File: src/rtl/dpwm_generador_10b.sv
// Digital PWM: prescaled period counter compared against a soft-start duty that slews toward a clamped setpoint.
// Latency: setpoint to target 1 clk, duty updates only at period wrap, pwm_out registered; no backpressure.
module dpwm_generador_10b #(
  parameter int PRESC      = 50,
  parameter int PERIODO    = 1000,
  parameter int PASO_RAMPA = 10
) (
  input  logic       clk,
  input  logic       reset,
  input  logic       enable,
  input  logic [9:0] cant_corriente,
  output logic       pwm_out,
  output logic       inicio_periodo,
  output logic [9:0] duty_actual,
  output logic       rampa_activa
);

  localparam logic [15:0] PRESC_MAX = 16'(PRESC - 1);
  localparam logic [9:0]  CNT_MAX   = 10'(PERIODO - 1);
  localparam logic [9:0]  FULL      = 10'(PERIODO);
  localparam logic [10:0] PASO      = 11'(PASO_RAMPA);

  logic [15:0] presc_q, presc_d;
  logic [9:0]  cnt_q, cnt_d;
  logic [9:0]  objetivo_q, objetivo_d;
  logic [9:0]  duty_q, duty_d;
  logic        pwm_q, pwm_d;
  logic        inicio_q, inicio_d;

  logic        tick, fin;
  logic [10:0] d_ext, obj_ext, diff, paso;

  always_comb begin
    tick       = enable && (presc_q == PRESC_MAX);
    fin        = tick && (cnt_q == CNT_MAX);

    objetivo_d = (cant_corriente > FULL) ? FULL : cant_corriente;

    presc_d    = tick ? 16'd0 : presc_q + 16'd1;
    cnt_d      = cnt_q;
    if (tick) begin
      cnt_d = fin ? 10'd0 : cnt_q + 10'd1;
    end

    // 11-bit slew arithmetic: step is the smaller of the ramp limit and the remaining distance
    d_ext   = {1'b0, duty_q};
    obj_ext = {1'b0, objetivo_q};
    diff    = (d_ext < obj_ext) ? (obj_ext - d_ext) : (d_ext - obj_ext);
    paso    = (diff < PASO) ? diff : PASO;

    duty_d = duty_q;
    if (fin) begin
      if (d_ext < obj_ext) begin
        duty_d = 10'(d_ext + paso);
      end else begin
        duty_d = 10'(d_ext - paso);
      end
    end

    pwm_d    = enable && (cnt_q < duty_q);
    inicio_d = fin;

    if (!enable) begin
      presc_d  = '0;
      cnt_d    = '0;
      duty_d   = '0;
      pwm_d    = 1'b0;
      inicio_d = 1'b0;
    end
  end

  always_ff @(posedge clk) begin
    if (reset) begin
      presc_q    <= '0;
      cnt_q      <= '0;
      objetivo_q <= '0;
      duty_q     <= '0;
      pwm_q      <= 1'b0;
      inicio_q   <= 1'b0;
    end else begin
      presc_q    <= presc_d;
      cnt_q      <= cnt_d;
      objetivo_q <= objetivo_d;
      duty_q     <= duty_d;
      pwm_q      <= pwm_d;
      inicio_q   <= inicio_d;
    end
  end

  assign pwm_out        = pwm_q;
  assign inicio_periodo = inicio_q;
  assign duty_actual    = duty_q;
  assign rampa_activa   = (duty_q != objetivo_q);

endmodule

File: config.mk
export PLATFORM = asap7
export DESIGN_NAME = dpwm_generador_10b
export DESIGN_NICKNAME = d
export VERILOG_FILES = /design/src/rtl/dpwm_generador_10b.sv
export SDC_FILE = /design/constraint.sdc
export NUM_CORES = 1
export LEC_CHECK = 0
export ABC_AREA = 1
export BUFFER_PORTS_ARGS = -buffer_cell BUFx2_ASAP7_75t_R
export CORE_ASPECT_RATIO = 1.5
export CORE_MARGIN = 1
export CORE_UTILIZATION = 55
export CORNER = TC
export DETAILED_ROUTE_END_ITERATION = 8
export GPL_ROUTABILITY_DRIVEN = 0
export GPL_TIMING_DRIVEN = 0
export PLACE_DENSITY = 0.75
export SETUP_SLACK_MARGIN = 5.0
export SLEW_MARGIN = 25
export SYNTH_ARGS = -nofsm -noshare
export SYNTH_HDL_FRONTEND = slang
export SYNTH_SLANG_ARGS = --single-unit
File: constraint.sdc
# times in ps, capacitances in fF
create_clock -name clk -period 1310 [get_ports clk]
set_input_delay 196.5 -clock clk [delete_from_list [all_inputs] [get_ports clk]]
set_output_delay 196.5 -clock clk [all_outputs]
set_load 0.5 [all_outputs]
Word-level counts from Yosys, hierarchy flattened
Index checks and enable logic that the tools add are counted.

word-level totals
  bits in registers = 48
  output and inout port bits = 13

cells by class
  add/subtract/negate cells = 6
  magnitude comparators = 4
  equality and inequality tests = 3
  multiplexer cells = 5
  bitwise gates (word level) = 1
  reductions and logical operators = 6

operators with widths
  operator               number
  $mux 10                4
  $sub 10x10->11         2
  $lt 10x10->1           2
  $add 16x1->16 const B  1
  $eq 16x6->1 const B    1
  $lt 11x4->1 const B    1
  $mux 11                1
  $add 10x1->10 const B  1
  $add 10x10->10         1
  $eq 10x10->1 const B   1
  $gt 10x10->1 const B   1
  $ne 10x10->1           1
  $sub 10x10->10         1
  $reduce_or 2->1        2
  $logic_and 1x1->1      3
  $reduce_or 3->1        1
  $not 1->1              1

Logic depth before layout (Yosys ltp)
Gate-level depths: netlist (run 1).

  depth after elaboration = 6
  depth in mapped cells = 25
  gate-level depth less buffers = 25

Worst setup path before layout (run 1)
OpenSTA, ideal clock, no wires.

  path type = register -> register
  start point = register objetivo_q[0]
  end point = register duty_q[8] (netlist: duty_actual[8])
  library setup time = 20.3 ps
  arrival time = 683.0 ps
  required time = 1289.7 ps
  path slack = 606.7 ps
  cell stages (with the launch flop) = 26
  path buffers = 1
  period minus slack after synthesis = 703.3 ps
  cells stage by stage = DFFHQNx1 > INVx1 > NAND2x1 > FAx1 > INVx1 > NAND3x1 > AOI21x1 > NOR2x2 > BUFx6f > OAI21x1 > NAND2x1 > NOR2x1 > NAND2x1 > NOR2x2 > AND2x2 > AND3x1 > FAx1 > FAx1 > INVx1 > FAx1 > OR2x2 > OAI21x1 > NAND2x1 > OA211x2 > XOR2x2 > AO22x1

between the ends
  cells in the longest elaborated chain, start to end = 6
  elaborated cells on any way between the ends = 9

ends and longest elaborated chain
  element                                                  RTL line  text
  start: declaration                                       25        logic [9:0] objetivo_q, objetivo_d;
  start signal: assignment                                 83        objetivo_q <= objetivo_d;
  $sub 10x10->11 / $lt 10x10->1 (equally long branches)    48, 53
  $mux 11                                                  48        diff = (d_ext < obj_ext) ? (obj_ext - d_ext) : (d_ext - obj_ext);
  $lt 11x4->1                                              49        paso = (diff < PASO) ? diff : PASO;
  $mux 10                                                  49
  $sub 10x10->10 / $add 10x10->10 (equally long branches)  56, 54
  $mux 10 *                                                53        if (d_ext < obj_ext) begin
  end signal: assignment                                   84        duty_q <= duty_d;
  end: declaration                                         26        logic [9:0] duty_q, duty_d;

Every way passes the cells marked *; elsewhere a longest branch is shown, timed or not.
A chain may end at the register's enable or synchronous reset.

Worst setup path in the final report (run 1)
Same ends and word-level chain as after synthesis.

==> impl_summary.md, run 1 <==
Worst setup path
The worst flop-to-flop path startpoint is objetivo_q[0]. The setup check on the worst reg-to-reg path leaves a slack of 543 ps. The terminus of the critical flop-to-flop path is duty_actual[8].

Measured in cells, the most critical reg-to-reg path has a length of 25. For the worst setup path, the data arrival time is 814 ps. The sort of element at the start of the critical path is a register.

The worst endpoint required time is 1357 ps. Of all nets on the critical path, the largest fanout is 10. The category of the critical setup timing path is reg2reg. The worst setup path is captured at a register.

Power
The worst voltage drop across the vdd grid is 0.4818 mV. Power comes to 0.08990 mW. For this design the static power due to leakage is 59.77 nW.

The power per unit of standard cell area is 1387 nW/µm².

Synth
The number of warning messages in the yosys log is 1. The number of different library cells used by synthesis comes to 40. In the synthesized netlist the dominant register cell turns out to be DFFHQNx1. The largest total area in the synthesized netlist belongs to DFFHQNx1. The fraction of synthesis flops using an asynchronous set or reset pin is 0%. Yosys attributes the largest share of cell area to DFFHQNx1, NAND2x1, OAI21x1, NOR2x1, AOI21x1. The area share of the largest cell type after synthesis is 23.52%. The dominant combinational cell family by area after synthesis is simple AND/OR/NAND/NOR gates.

Each instance of the synthesized netlist takes up on average 0.1147 µm². Counting flops and latches in the post-synthesis netlist gives 48. The number of instances in the synthesized netlist is 519. The post-synthesis net count is 536. The adder and majority gate portion of the synthesized area is 1.813%. The most used standard cell by instance count after synthesis is NAND2x1.

After Yosys synthesis, XOR and XNOR cells account for 6.247% of the synthesized area. Sequential elements use 23.52% of the synthesized area. The mapped netlist covers 59.52 µm². Sorting the synthesized cells by how often they occur yields NAND2x1, INVx1, NOR2x1, DFFHQNx1, OAI21x1. The synthesized netlist devotes 23.37% of its cell area to compound gates. The simple logic cell fraction of the synthesized area is 36.13%.

GRT
The total overflow left after global routing is 0. The first global-routing pass estimated 1777 µm of wire. The global-route total usage across every layer is 8.913%.

Entering global routing, the biggest net connects 14 pins. The via count of the first global-routing pass is 4064.

Drt
The detail-routed via count per cell is 6.372. The total vias in the final route is 4097. The number of remaining DRC errors is 0. After detailed routing, the total wire length is 1093 µm.

The number of nets with antenna violations after routing is 0. For this run, the detailed router's first-pass iteration total came to 4. The detailed router put a total of 337 µm of wire on M2.

The detailed-routed wire length on M3 is 690 µm. The amount of wire on M4 after detailed routing is 36 µm. After the first detailed-routing iteration, the DRC count stood at 71. Dividing the detail-routed wire length by the instance count gives 1.700 µm.

CTS
The tree built by TritonCTS fans out to 48 sinks. The number of gates given a new drive strength after cts is 0. The maximum number of buffers from clock root to sink is 2.

Clock-pin slew was measured on the worst setup and hold paths at 27 ps. For the worst-skew pair, the clock arrives at the later sink with an insertion delay of 58 ps. The count of buffers added by post-CTS timing repair for setup is 0. In this run, post-CTS hold repair placed 0 buffers.

The cell at the root of the clock tree is BUFx4. The H-tree was split into 2 levels. TritonCTS built the clock tree.

TritonCTS created 5 clock buffers.

STA
The final worst clock skew is 4.933 ps. The slew at the pin with the worst max-slew slack is 113.0 ps. The post-route setup TNS is 0 ps.

Setup repair after global routing left no endpoint under its margin. The normalized max-slew margin is 64.70%. The final count of pins violating max slew is 0.

The total of endpoints with negative setup slack in the final report is 0. The smallest clock period supported by the final layout is computed as 767.4 ps. The maximum clock rate is 1303 MHz. The final number of hold-violating endpoints was 0. The final period utilization is 58.58%.

Min path
The depth of the worst hold-timing path is 2. The worst hold path belongs to the class reg2reg. The startpoint of the tightest hold check path is presc_q[12]. The endpoint of the worst hold path is presc_q[12].

Floorplan
The width of the die is 10.49 µm. The floorplan die area is 154.7 µm². The effective utilization at floorplan is 56.88%. The standard-cell row count is 46. The vertical extent of the die is 14.74 µm. The I/O pin count is 26.

The region available for standard cell placement spans 104.6 µm².

Run
Across the run, the number of max-cap violations was 0.

Cells and area
The combined area of the multi-input logic cells is 40.21 µm². For this run, the post-layout net count is 568. 0 antenna diodes ended up in the layout. The area growth from synthesis to layout is 8.892%. The sequential cells in the finished layout cover a total of 14.00 µm². The total of fill cells in the finished design is 635. The ratio of cells with drive above 1 in the final layout is 24.50%.

Place
Detailed placement ended at an HPWL of 953.3 µm. The number of buffers added on ports is 25.

Outcome
The run finished with clean final reports.
[stage by stage]
stage	util [%]	hold WS (ps)	cells	area [µm²]	setup WS (ps)
2_1_floorplan	-	63.72	519	59.52	606.7
3_3_place_gp	61.19	66.74	636	64.02	544.4
3_5_place_dp	61.19	66.91	636	64.02	540.4
4_1_cts	61.94	66.92	643	64.81	539.6
5_1_grt	61.94	68.71	643	64.81	510.8
6_report	61.94	67.84	643	64.81	542.6
[worst max-delay path by stage]
stage	from	endpoint	slack (ps)	depth (start not counted)
2_1_floorplan	objetivo_q[0]	duty_actual[8]	607	25
3_3_place_gp	objetivo_q[0]	duty_actual[8]	544	25
3_5_place_dp	objetivo_q[0]	duty_actual[8]	540	25
4_1_cts	objetivo_q[0]	duty_actual[8]	540	25
5_1_grt	objetivo_q[0]	duty_actual[8]	511	25
6_report	objetivo_q[0]	duty_actual[8]	543	25
[final cells by class]
type / instances / share of cell area, %
well taps: 92 / 4.139
multi-input cells: 378 / 62.05
plain buffers: 14 / 2.430
inverters: 79 / 5.759
flip-flops and latches: 48 / 21.60
repair buffers: 25 / 2.812
clock buffers: 7 / 1.215
[cell families (layout without fill, tap and decap cells)]
| group | count (synthesis) | in the layout |
|---|---|---|
| and+or+nand+nor | 227 | 227 |
| AOI/OAI and AO/OA | 122 | 122 |
| buffers and inverters | 93 | 125 |
| DFF | 48 | 48 |
| xor gates and xnor gates | 23 | 23 |
| adders and majority gates | 6 | 6 |
[worst max-delay path: stages (launching register included)]
cell      delay (ps)
DFFHQNx1          59
INVx1             25
NAND2x1           39
FAx1              71
INVx1             43
NAND3x1           39
AOI21x1           32
NOR2x2            19
BUFx6f            28
OAI21x1           15
NAND2x1           15
NOR2x1            13
NAND2x1           17
NOR2x2            18
AND2x2            29
AND3x1            20
FAx1              28
FAx1              36
INVx1             26
FAx1              28
OR2x2             31
OAI21x1           18
NAND2x1           10
OA211x2           36
XOR2x2            33
AO22x1            21
[flip-flops by register name (all words and copies together) (netlist names)]
register	flops
duty_actual	10
cnt_q	10
presc_q	16
pwm_out	1
objetivo_q	10
inicio_periodo	1
[power breakdown]
group          internal [mW]  total (mW)  switching (mW)
Clock                 0.0109      0.0237          0.0128
Sequential            0.0435      0.0443        0.000871
Combinational        0.00819      0.0219          0.0136
[layer usage]
metal	global-route usage (%)	part of all wire, %	up-vias
M6	0	0	0
M3	24.05	63	123
M2	14.67	31	2204
M7	0	0	-
M4	1.335	3.3	29
M5	1.926	2.6	0
M1	-	-	1741
[layout by cell type, fill, tap and decap left out, types with 3 or more instances in the layout]
master and n:
BUFx6f 4, INVx3 3, OR3x1 5, INVx2 6, AND4x1 6, DFFHQNx1 48, AO22x1 7, AND5x1 6
NOR2x2 6, NOR3x1 3, AND2x2 25, BUFx2 32, AO21x1 14, FAx1 4, XNOR2x2 5, XOR2x2 16
AOI21x1 34, NAND2x2 4, AND3x1 36, NAND3x1 8, NAND2x1 73, OA21x2 13, OA211x2 5, BUFx4 5
OAI21x1 43, INVx1 68, NOR2x1 53
Power figures use the tool's default switching activity.
==> inputs of run 2 (changes only) <==
- PLACE_DENSITY: 0.75 -> 0.78
- clock period: 1310 -> 670 ps (I/O delays scaled with it)
==> run 2 against run 1 <==
Compared with the run above: utilization rose by 3.6 points; die area did not move; largest power group unchanged; highest routed layer unchanged; register-to-register slack got worse by 540 ps; critical path type unchanged; sequential power rose by 96%; setup slack got worse by 540 ps.
==> impl_summary.md, run 2 (same netlist as run 1, synthesis figures left out) <==
Floorplan
The effective utilization at floorplan was 56.88% (unchanged). The total core area came to 104.6 µm² (unchanged). The I/O pin count is 26 (unchanged). The vertical extent of the die is 14.74 µm (unchanged).

The standard-cell row count was 46 (unchanged). The width of the die is 10.49 µm (unchanged). The floorplan die area is 154.7 µm² (unchanged).

CTS
The maximum number of buffers from clock root to sink is 2 (unchanged). The clock buffer count from CTS is 5 (unchanged). The number of H-tree branching levels is 2 (unchanged). CTS placed an instance of BUFx4 at the clock tree root. The clock transition at the registers of the reported paths was 28 ps (about the same). TritonCTS built the clock tree. The clock sink count is 48 (unchanged).

The later-pin clock latency in the skew report came to 59 ps (+2 ps).

STA
Setup repair after global routing could not meet its margin everywhere. The normalized max-slew margin came to 74.80% (+10 points). The total of endpoints with negative setup slack in the final report is 0 (unchanged).

The final worst clock skew came to 4.626 ps (-0.3070 ps). The final count of pins violating max slew is 0 (unchanged). The slew at the pin with the worst max-slew slack was 80.63 ps (-32.33 ps). The maximum clock rate was 1504 MHz (+15%). The final period utilization is 99.21% (+41 points). The minimum clock period after layout is 664.7 ps (-102.7 ps). The final number of hold-violating endpoints was 0 (unchanged). The worst setup slack after layout is 5.286 ps (-537.3 ps).

Cells and area
The number of nets in the layout is 600 (+5.6%). In the layout the commonest cells are NAND2x1, INVx1, NOR2x1. The library cell used most frequently in the layout, excluding fill and tap cells, is NAND2x1. The area growth from synthesis to layout is 15.19%. The total of fill cells in the finished design was 573 (-9.8%). The number of flip-flops in the largest register is 16 (unchanged). The ratio of cells with drive above 1 in the final layout is 29.97% (+5.5 points). The count of non-filler cells in the finished layout came to 676 (+5.1%). The number of antenna cells inserted is 0 (unchanged). Counting flops per register, the top entry is presc_q.

Worst setup path
The worst endpoint required time is 717 ps (-640 ps). STA classifies the critical path endpoint as a register. The largest fanout on the critical path is 4 (-6). The worst flop-to-flop path startpoint is objetivo_q[0].

On the critical path, the stage with the largest delay is an instance of DFFHQNx1. The depth of the worst register-to-register path is 26 (+4.0%). The data arrival time at the worst-slack endpoint is 712 ps (-102 ps).

In this design, the critical path's most frequently occurring cell is NAND2x1. The worst setup path is launched from a register. The largest incremental delay on the critical path is 63 ps (-8 ps). The terminus of the critical flop-to-flop path is duty_actual[8]. The slack of the worst reg-to-reg path came to 5 ps (-537 ps).

The worst setup path is of the reg2reg kind.

Place
The post-detailed-placement half-perimeter wirelength was 951.5 µm (-0.19%). The total instance count after detailed placement is 636 (unchanged). The pre-CTS worst setup slack is -89.28 ps (-629.7 ps). The number of buffers added on ports came to 25 (unchanged).

Min path
For hold timing, the worst endpoint is objetivo_q[3]. The worst min-delay path category is in2reg. The depth of the worst hold-timing path is 2 (unchanged). The worst hold path begins at reset.

Power
The worst voltage drop across the vdd grid came to 1.274 mV (+160%). The power per unit of standard cell area is 2840 nW/µm² (+100%). The leakage dissipation is 66.72 nW (+12%).

Drt
The wire length on M2 came to 341 µm (+1.2%). The wire length reported by the detailed router is 1170 µm (+7.0%). The routed length per instance is 1.731 µm (+1.8%). The number of nets with antenna violations after routing was 0 (unchanged). The first-pass iteration count of the detailed router is 4 (unchanged).

The violation count after the first detailed-route iteration came to 68 (-4.2%). The detail-routed via count per cell is 6.536 (+2.6%). The detailed-routed wire length on M3 was 719 µm (+4.2%). The total vias in the final route is 4418 (+7.8%). The amount of wire on M4 after detailed routing was 50 µm (+39%). The number of remaining DRC errors was 0 (unchanged).

GRT
The via count of the first global-routing pass was 4240 (+4.3%). The wire length of the first global-routing pass is 1883 µm (+6.0%). The largest net degree at the start of global routing came to 15 (+1). The residual overflow from global routing is 0 (unchanged). The global-route total usage across every layer was 9.504% (+0.59 points).

Run
The max-capacitance violation count was 0 (unchanged).

Outcome
The flow ran to the end, and the final reports show no timing, DRC or antenna violations.
[run 2: cell count changes in the layout (fill, tap and decap cells not counted), moves of 2 or more]
cell,previous run,this run
NOR2x1,53,51
NOR2x2,6,8
BUFx3,2,33
NAND2x1,73,70
BUFx6f,4,7
BUFx2,32,30
NAND2x2,4,7
[run 2: worst max-delay path by stage]
stage | start | end
3_3_place_gp | objetivo_q[0] | duty_actual[8]
2_1_floorplan | objetivo_q[0] | duty_actual[8]
6_report | objetivo_q[0] | duty_actual[8]
3_5_place_dp | objetivo_q[0] | duty_actual[8]
5_1_grt | objetivo_q[0] | duty_actual[8]
4_1_cts | duty_actual[1] | duty_actual[8]
[run 2: what timing repair did]
| item | CTS | global route |
|---|---|---|
| hold buffers | 0 | 0 |
| setup endpoints to repair | 7 | 1 |
| gates resized for setup | 1 | 4 |
| setup buffers | 15 | 17 |
| pin swaps | 9 | 16 |
[run 2: through the flow]
| step | setup TNS, ps | hold slack, ps | util (%) | instance area [µm²] | total power, mW |
|---|---|---|---|---|---|
| 2_1_floorplan | -23.13 | 63.72 | - | 59.69 | 0.1278 |
| 3_3_place_gp | -153.6 | 66.76 | 61.36 | 64.20 | 0.1328 |
| 3_5_place_dp | -195.0 | 66.44 | 61.36 | 64.20 | 0.1334 |
| 4_1_cts | 0 | 54.01 | 63.82 | 66.78 | 0.1921 |
| 5_1_grt | -19.96 | 52.97 | 65.52 | 68.56 | 0.1993 |
| 6_report | 0 | 54.74 | 65.52 | 68.56 | 0.1947 |
[run 2: area by class of cell]
class | instances | area, µm² | share of cell area (%)
Clock buffer | 8 | 1.137 | 1.659
Tap cell | 92 | 2.683 | 3.913
Sequential cell | 48 | 14.01 | 20.44
Buffer | 14 | 1.604 | 2.339
Inverter | 79 | 3.762 | 5.487
Timing Repair Buffer | 57 | 4.797 | 6.997
Multi-Input combinational cell | 378 | 40.56 | 59.17
[run 2: critical path: cells and delay by family, from the launching register on]
family | cells | cell delay [ps]
flops | 1 | 63
buf+inv | 6 | 152
xor+xnor | 2 | 69
compound gates | 6 | 124
fa+ha+maj | 3 | 84
simple gates | 9 | 155
[run 2: metal layers]
layer  GRT usage [%]  vias to the layer above  part of all wire, %
M1                 -                     1805                    -
M2             16.02                     2390                   29
M3             24.25                      176                   61
M4             1.413                       47                  4.3
M5             3.500                        0                  5.0
M6                 0                        0                    0
M7                 0                        -                    0
[run 2: power by group]
group	internal, mW	switching [mW]	total, mW
Combinational	0.0195	0.0284	0.0480
Sequential	0.0850	0.00169	0.0867
Clock	0.0326	0.0275	0.0601
Total	0.137	0.0576	0.195
==> inputs of run 3 (changes only) <==
- CORE_ASPECT_RATIO: 1.5 -> 1.2
==> run 3 against run 2 <==
Compared with the run above: largest cell class unchanged; final cell count up 2.2%; sequential power barely moved; sequential share of layout area is 0.52 points lower; final area increased by 3.0%; clock skew fell by 0.97 ps; combinational power up 4.2%; critical path depth fell by 1; worst hold slack lost 5.9 ps; register-to-register slack better by 15 ps; flip-flop and latch count unchanged; setup slack gained 15 ps; non-clock buffer count grew 25.
==> impl_summary.md, run 3 (same netlist as run 1, synthesis figures left out) <==
Outcome
The flow ran to the end, and the final reports show no timing, DRC or antenna violations.

Cells and area
The library cells used most frequently in the layout, excluding fill and tap cells, are NAND2x1, INVx1, BUFx3. The register with the highest flop count is presc_q. The number of antenna cells inserted is 0 (unchanged).

The library cell used most frequently in the layout, excluding fill and tap cells, is NAND2x1. The number of nets in the layout is 625 (+4.2%). The area growth from synthesis to layout is 18.69%. The number of flip-flops in the largest register is 16 (unchanged). The ratio of cells with drive above 1 in the final layout is 34.48% (+4.5 points).

CTS
The clock buffer count from CTS is 5 (unchanged). The later-pin clock latency in the skew report is 59 ps (about the same). The clock transition at the registers of the reported paths came to 27 ps (about the same). The number of H-tree branching levels is 2 (unchanged).

The clock sink count is 48 (unchanged). The CTS tree is built. The cell at the root of the clock tree is BUFx4. The maximum number of buffers from clock root to sink is 2 (unchanged).

STA
The total of endpoints with negative setup slack in the final report was 0 (unchanged). The final count of pins violating max slew is 0 (unchanged). The worst hold slack is 48.81 ps (-5.932 ps). The maximum clock rate is 1540 MHz (+2.3%). Setup repair after global routing could not meet its margin everywhere. The worst setup slack after layout was 20.55 ps (+15.26 ps). The final period utilization is 96.93% (-2.3 points). The final worst clock skew is 3.656 ps (-0.9699 ps).

The slew at the pin with the worst max-slew slack is 77.63 ps (-2.996 ps). The minimum clock period after layout came to 649.5 ps (-15.26 ps). The final number of hold-violating endpoints was 0 (unchanged).

The post-route setup TNS is 0 ps (unchanged). The normalized max-slew margin is 75.74% (+0.94 points).

Place
The post-detailed-placement half-perimeter wirelength came to 898.7 µm (-5.5%). The pre-CTS worst setup slack is -78.17 ps (+11.10 ps). The number of buffers added on ports is 25 (unchanged).

Min path
The worst min-delay path category is in2reg. The startpoint identified for the worst hold timing path is reset.

Power
The power per unit of standard cell area is 2603 nW/µm² (-8.3%). The worst voltage drop across the vdd grid was 1.317 mV (+3.3%). The total power consumption of the routed design was 0.1839 mW (-5.6%). The leakage dissipation is 71.61 nW (+7.3%).

Worst setup path
The data arrival time at the worst-slack endpoint was 697 ps (-15 ps). The largest fanout on the critical path was 5 (+1). The startpoint identified for the worst register-to-register timing path is objetivo_q[0]. Tracing the worst setup path back leads to its startpoint at objetivo_q[0]. The category of the critical setup timing path is reg2reg.

The worst endpoint required time is 717 ps (about the same). The element type at the critical path end is a register. The sort of element at the start of the critical path is a register.

GRT
The global-route total usage across every layer came to 8.841% (-0.66 points). The largest net degree at the start of global routing is 15 (unchanged). The via count of the first global-routing pass was 4089 (-3.6%). The wire length of the first global-routing pass was 1797 µm (-4.6%). The residual overflow from global routing is 0 (unchanged).

Floorplan
The floorplan die area is 154.0 µm² (-0.44%). The width of the die is 11.50 µm (+9.6%). The standard-cell row count was 41 (-11%).

The total core area is 104.6 µm² (about the same). The vertical extent of the die is 13.40 µm (-9.1%). The effective utilization at floorplan is 56.89% (about the same).

The I/O pin count is 26 (unchanged).

Drt
The number of nets with antenna violations after routing is 0 (unchanged). The number of remaining DRC errors is 0 (unchanged). The first-pass iteration count of the detailed router is 3 (-1). The amount of wire on M4 after detailed routing is 52 µm (+4.0%). The routed length per instance is 1.644 µm (-5.0%).

The wire length reported by the detailed router is 1136 µm (-2.9%). The total vias in the final route came to 4390 (-0.63%). The violation count after the first detailed-route iteration came to 84 (+24%). The wire length on M2 was 377 µm (+11%). The detail-routed via count per cell came to 6.353 (-2.8%).

The detailed-routed wire length on M3 is 680 µm (-5.4%).

Run
The max-capacitance violation count is 0 (unchanged).
[run 3: cell count changes in the layout (fill, tap and decap cells not counted), moves of 2 or more]
cell	previous run	this run
NAND2x1	70	68
DFFHQNx2	1	5
NAND2x2	7	9
BUFx3	33	55
INVx1	67	65
DFFHQNx1	47	43
BUFx6f	7	9
[run 3: area by class of cell]
| type | count | area, µm² |
|---|---|---|
| plain buffers | 14 | 1.662 |
| clock buffers | 7 | 0.7436 |
| clock inverters | 1 | 0.07290 |
| fillers | 545 | 33.97 |
| inverters | 79 | 3.820 |
| multi-input cells | 378 | 40.85 |
| flip-flops and latches | 48 | 14.07 |
| well taps | 82 | 2.391 |
| repair buffers | 82 | 7.028 |
[run 3: metal layers]
layer,vias up,global-route usage [%],share of wire (%)
M1,1855,-,-
M2,2347,16.37,33
M3,149,22.13,60
M4,36,1.466,4.6
M5,3,2.195,2.4
M6,0,0,0
M7,-,0,0
[run 3: what timing repair did]
item | 4_1_cts | 5_1_grt
pin swaps | 7 | 28
setup buffers | 13 | 43
gates cloned | 0 | 1
gates resized for setup | 1 | 19
hold buffers | 0 | 0
endpoints found under the setup margin | 5 | 1
[run 3: worst max-delay path, stage by stage (launching register included)]
cell and delay (ps):
DFFHQNx1 60, INVx2 20, NAND2x2 13, FAx1 30
INVx1 24, NAND3x1 26, AOI21x1 23, NOR2x2 19
BUFx6f 23, OAI21x1 12, NAND2x1 13, NOR2x1 12
NAND2x1 17, NOR2x2 18, AND2x4 25, AND3x4 24
FAx1 33, FAx1 36, INVx1 27, FAx1 29
OR2x2 32, OAI21x1 17, NAND2x1 10, OA211x2 36
XOR2x2 33, AO22x1 21
[run 3: through the flow]
stage,cell area [µm²],util (%),cells
3_3_place_gp,63.90,61.09,626
6_report,70.64,67.53,691
4_1_cts,66.05,63.14,647
5_1_grt,70.64,67.53,691
2_1_floorplan,59.69,-,519
3_5_place_dp,63.90,61.09,626
[run 3: final timing paths]
check	endpoint	slack, ps	cells after the start
max	duty_actual[8]	21	25
min	objetivo_q[3]	49	2
max reg2reg	duty_actual[8]	21	25
min reg2reg	cnt_q[2]	67	1
[run 3: where the power goes]
part | internal [mW] | total [mW] | switching (mW)
Clock | 0.0196 | 0.0471 | 0.0275
Sequential | 0.0851 | 0.0868 | 0.00170
Combinational | 0.0212 | 0.0500 | 0.0287
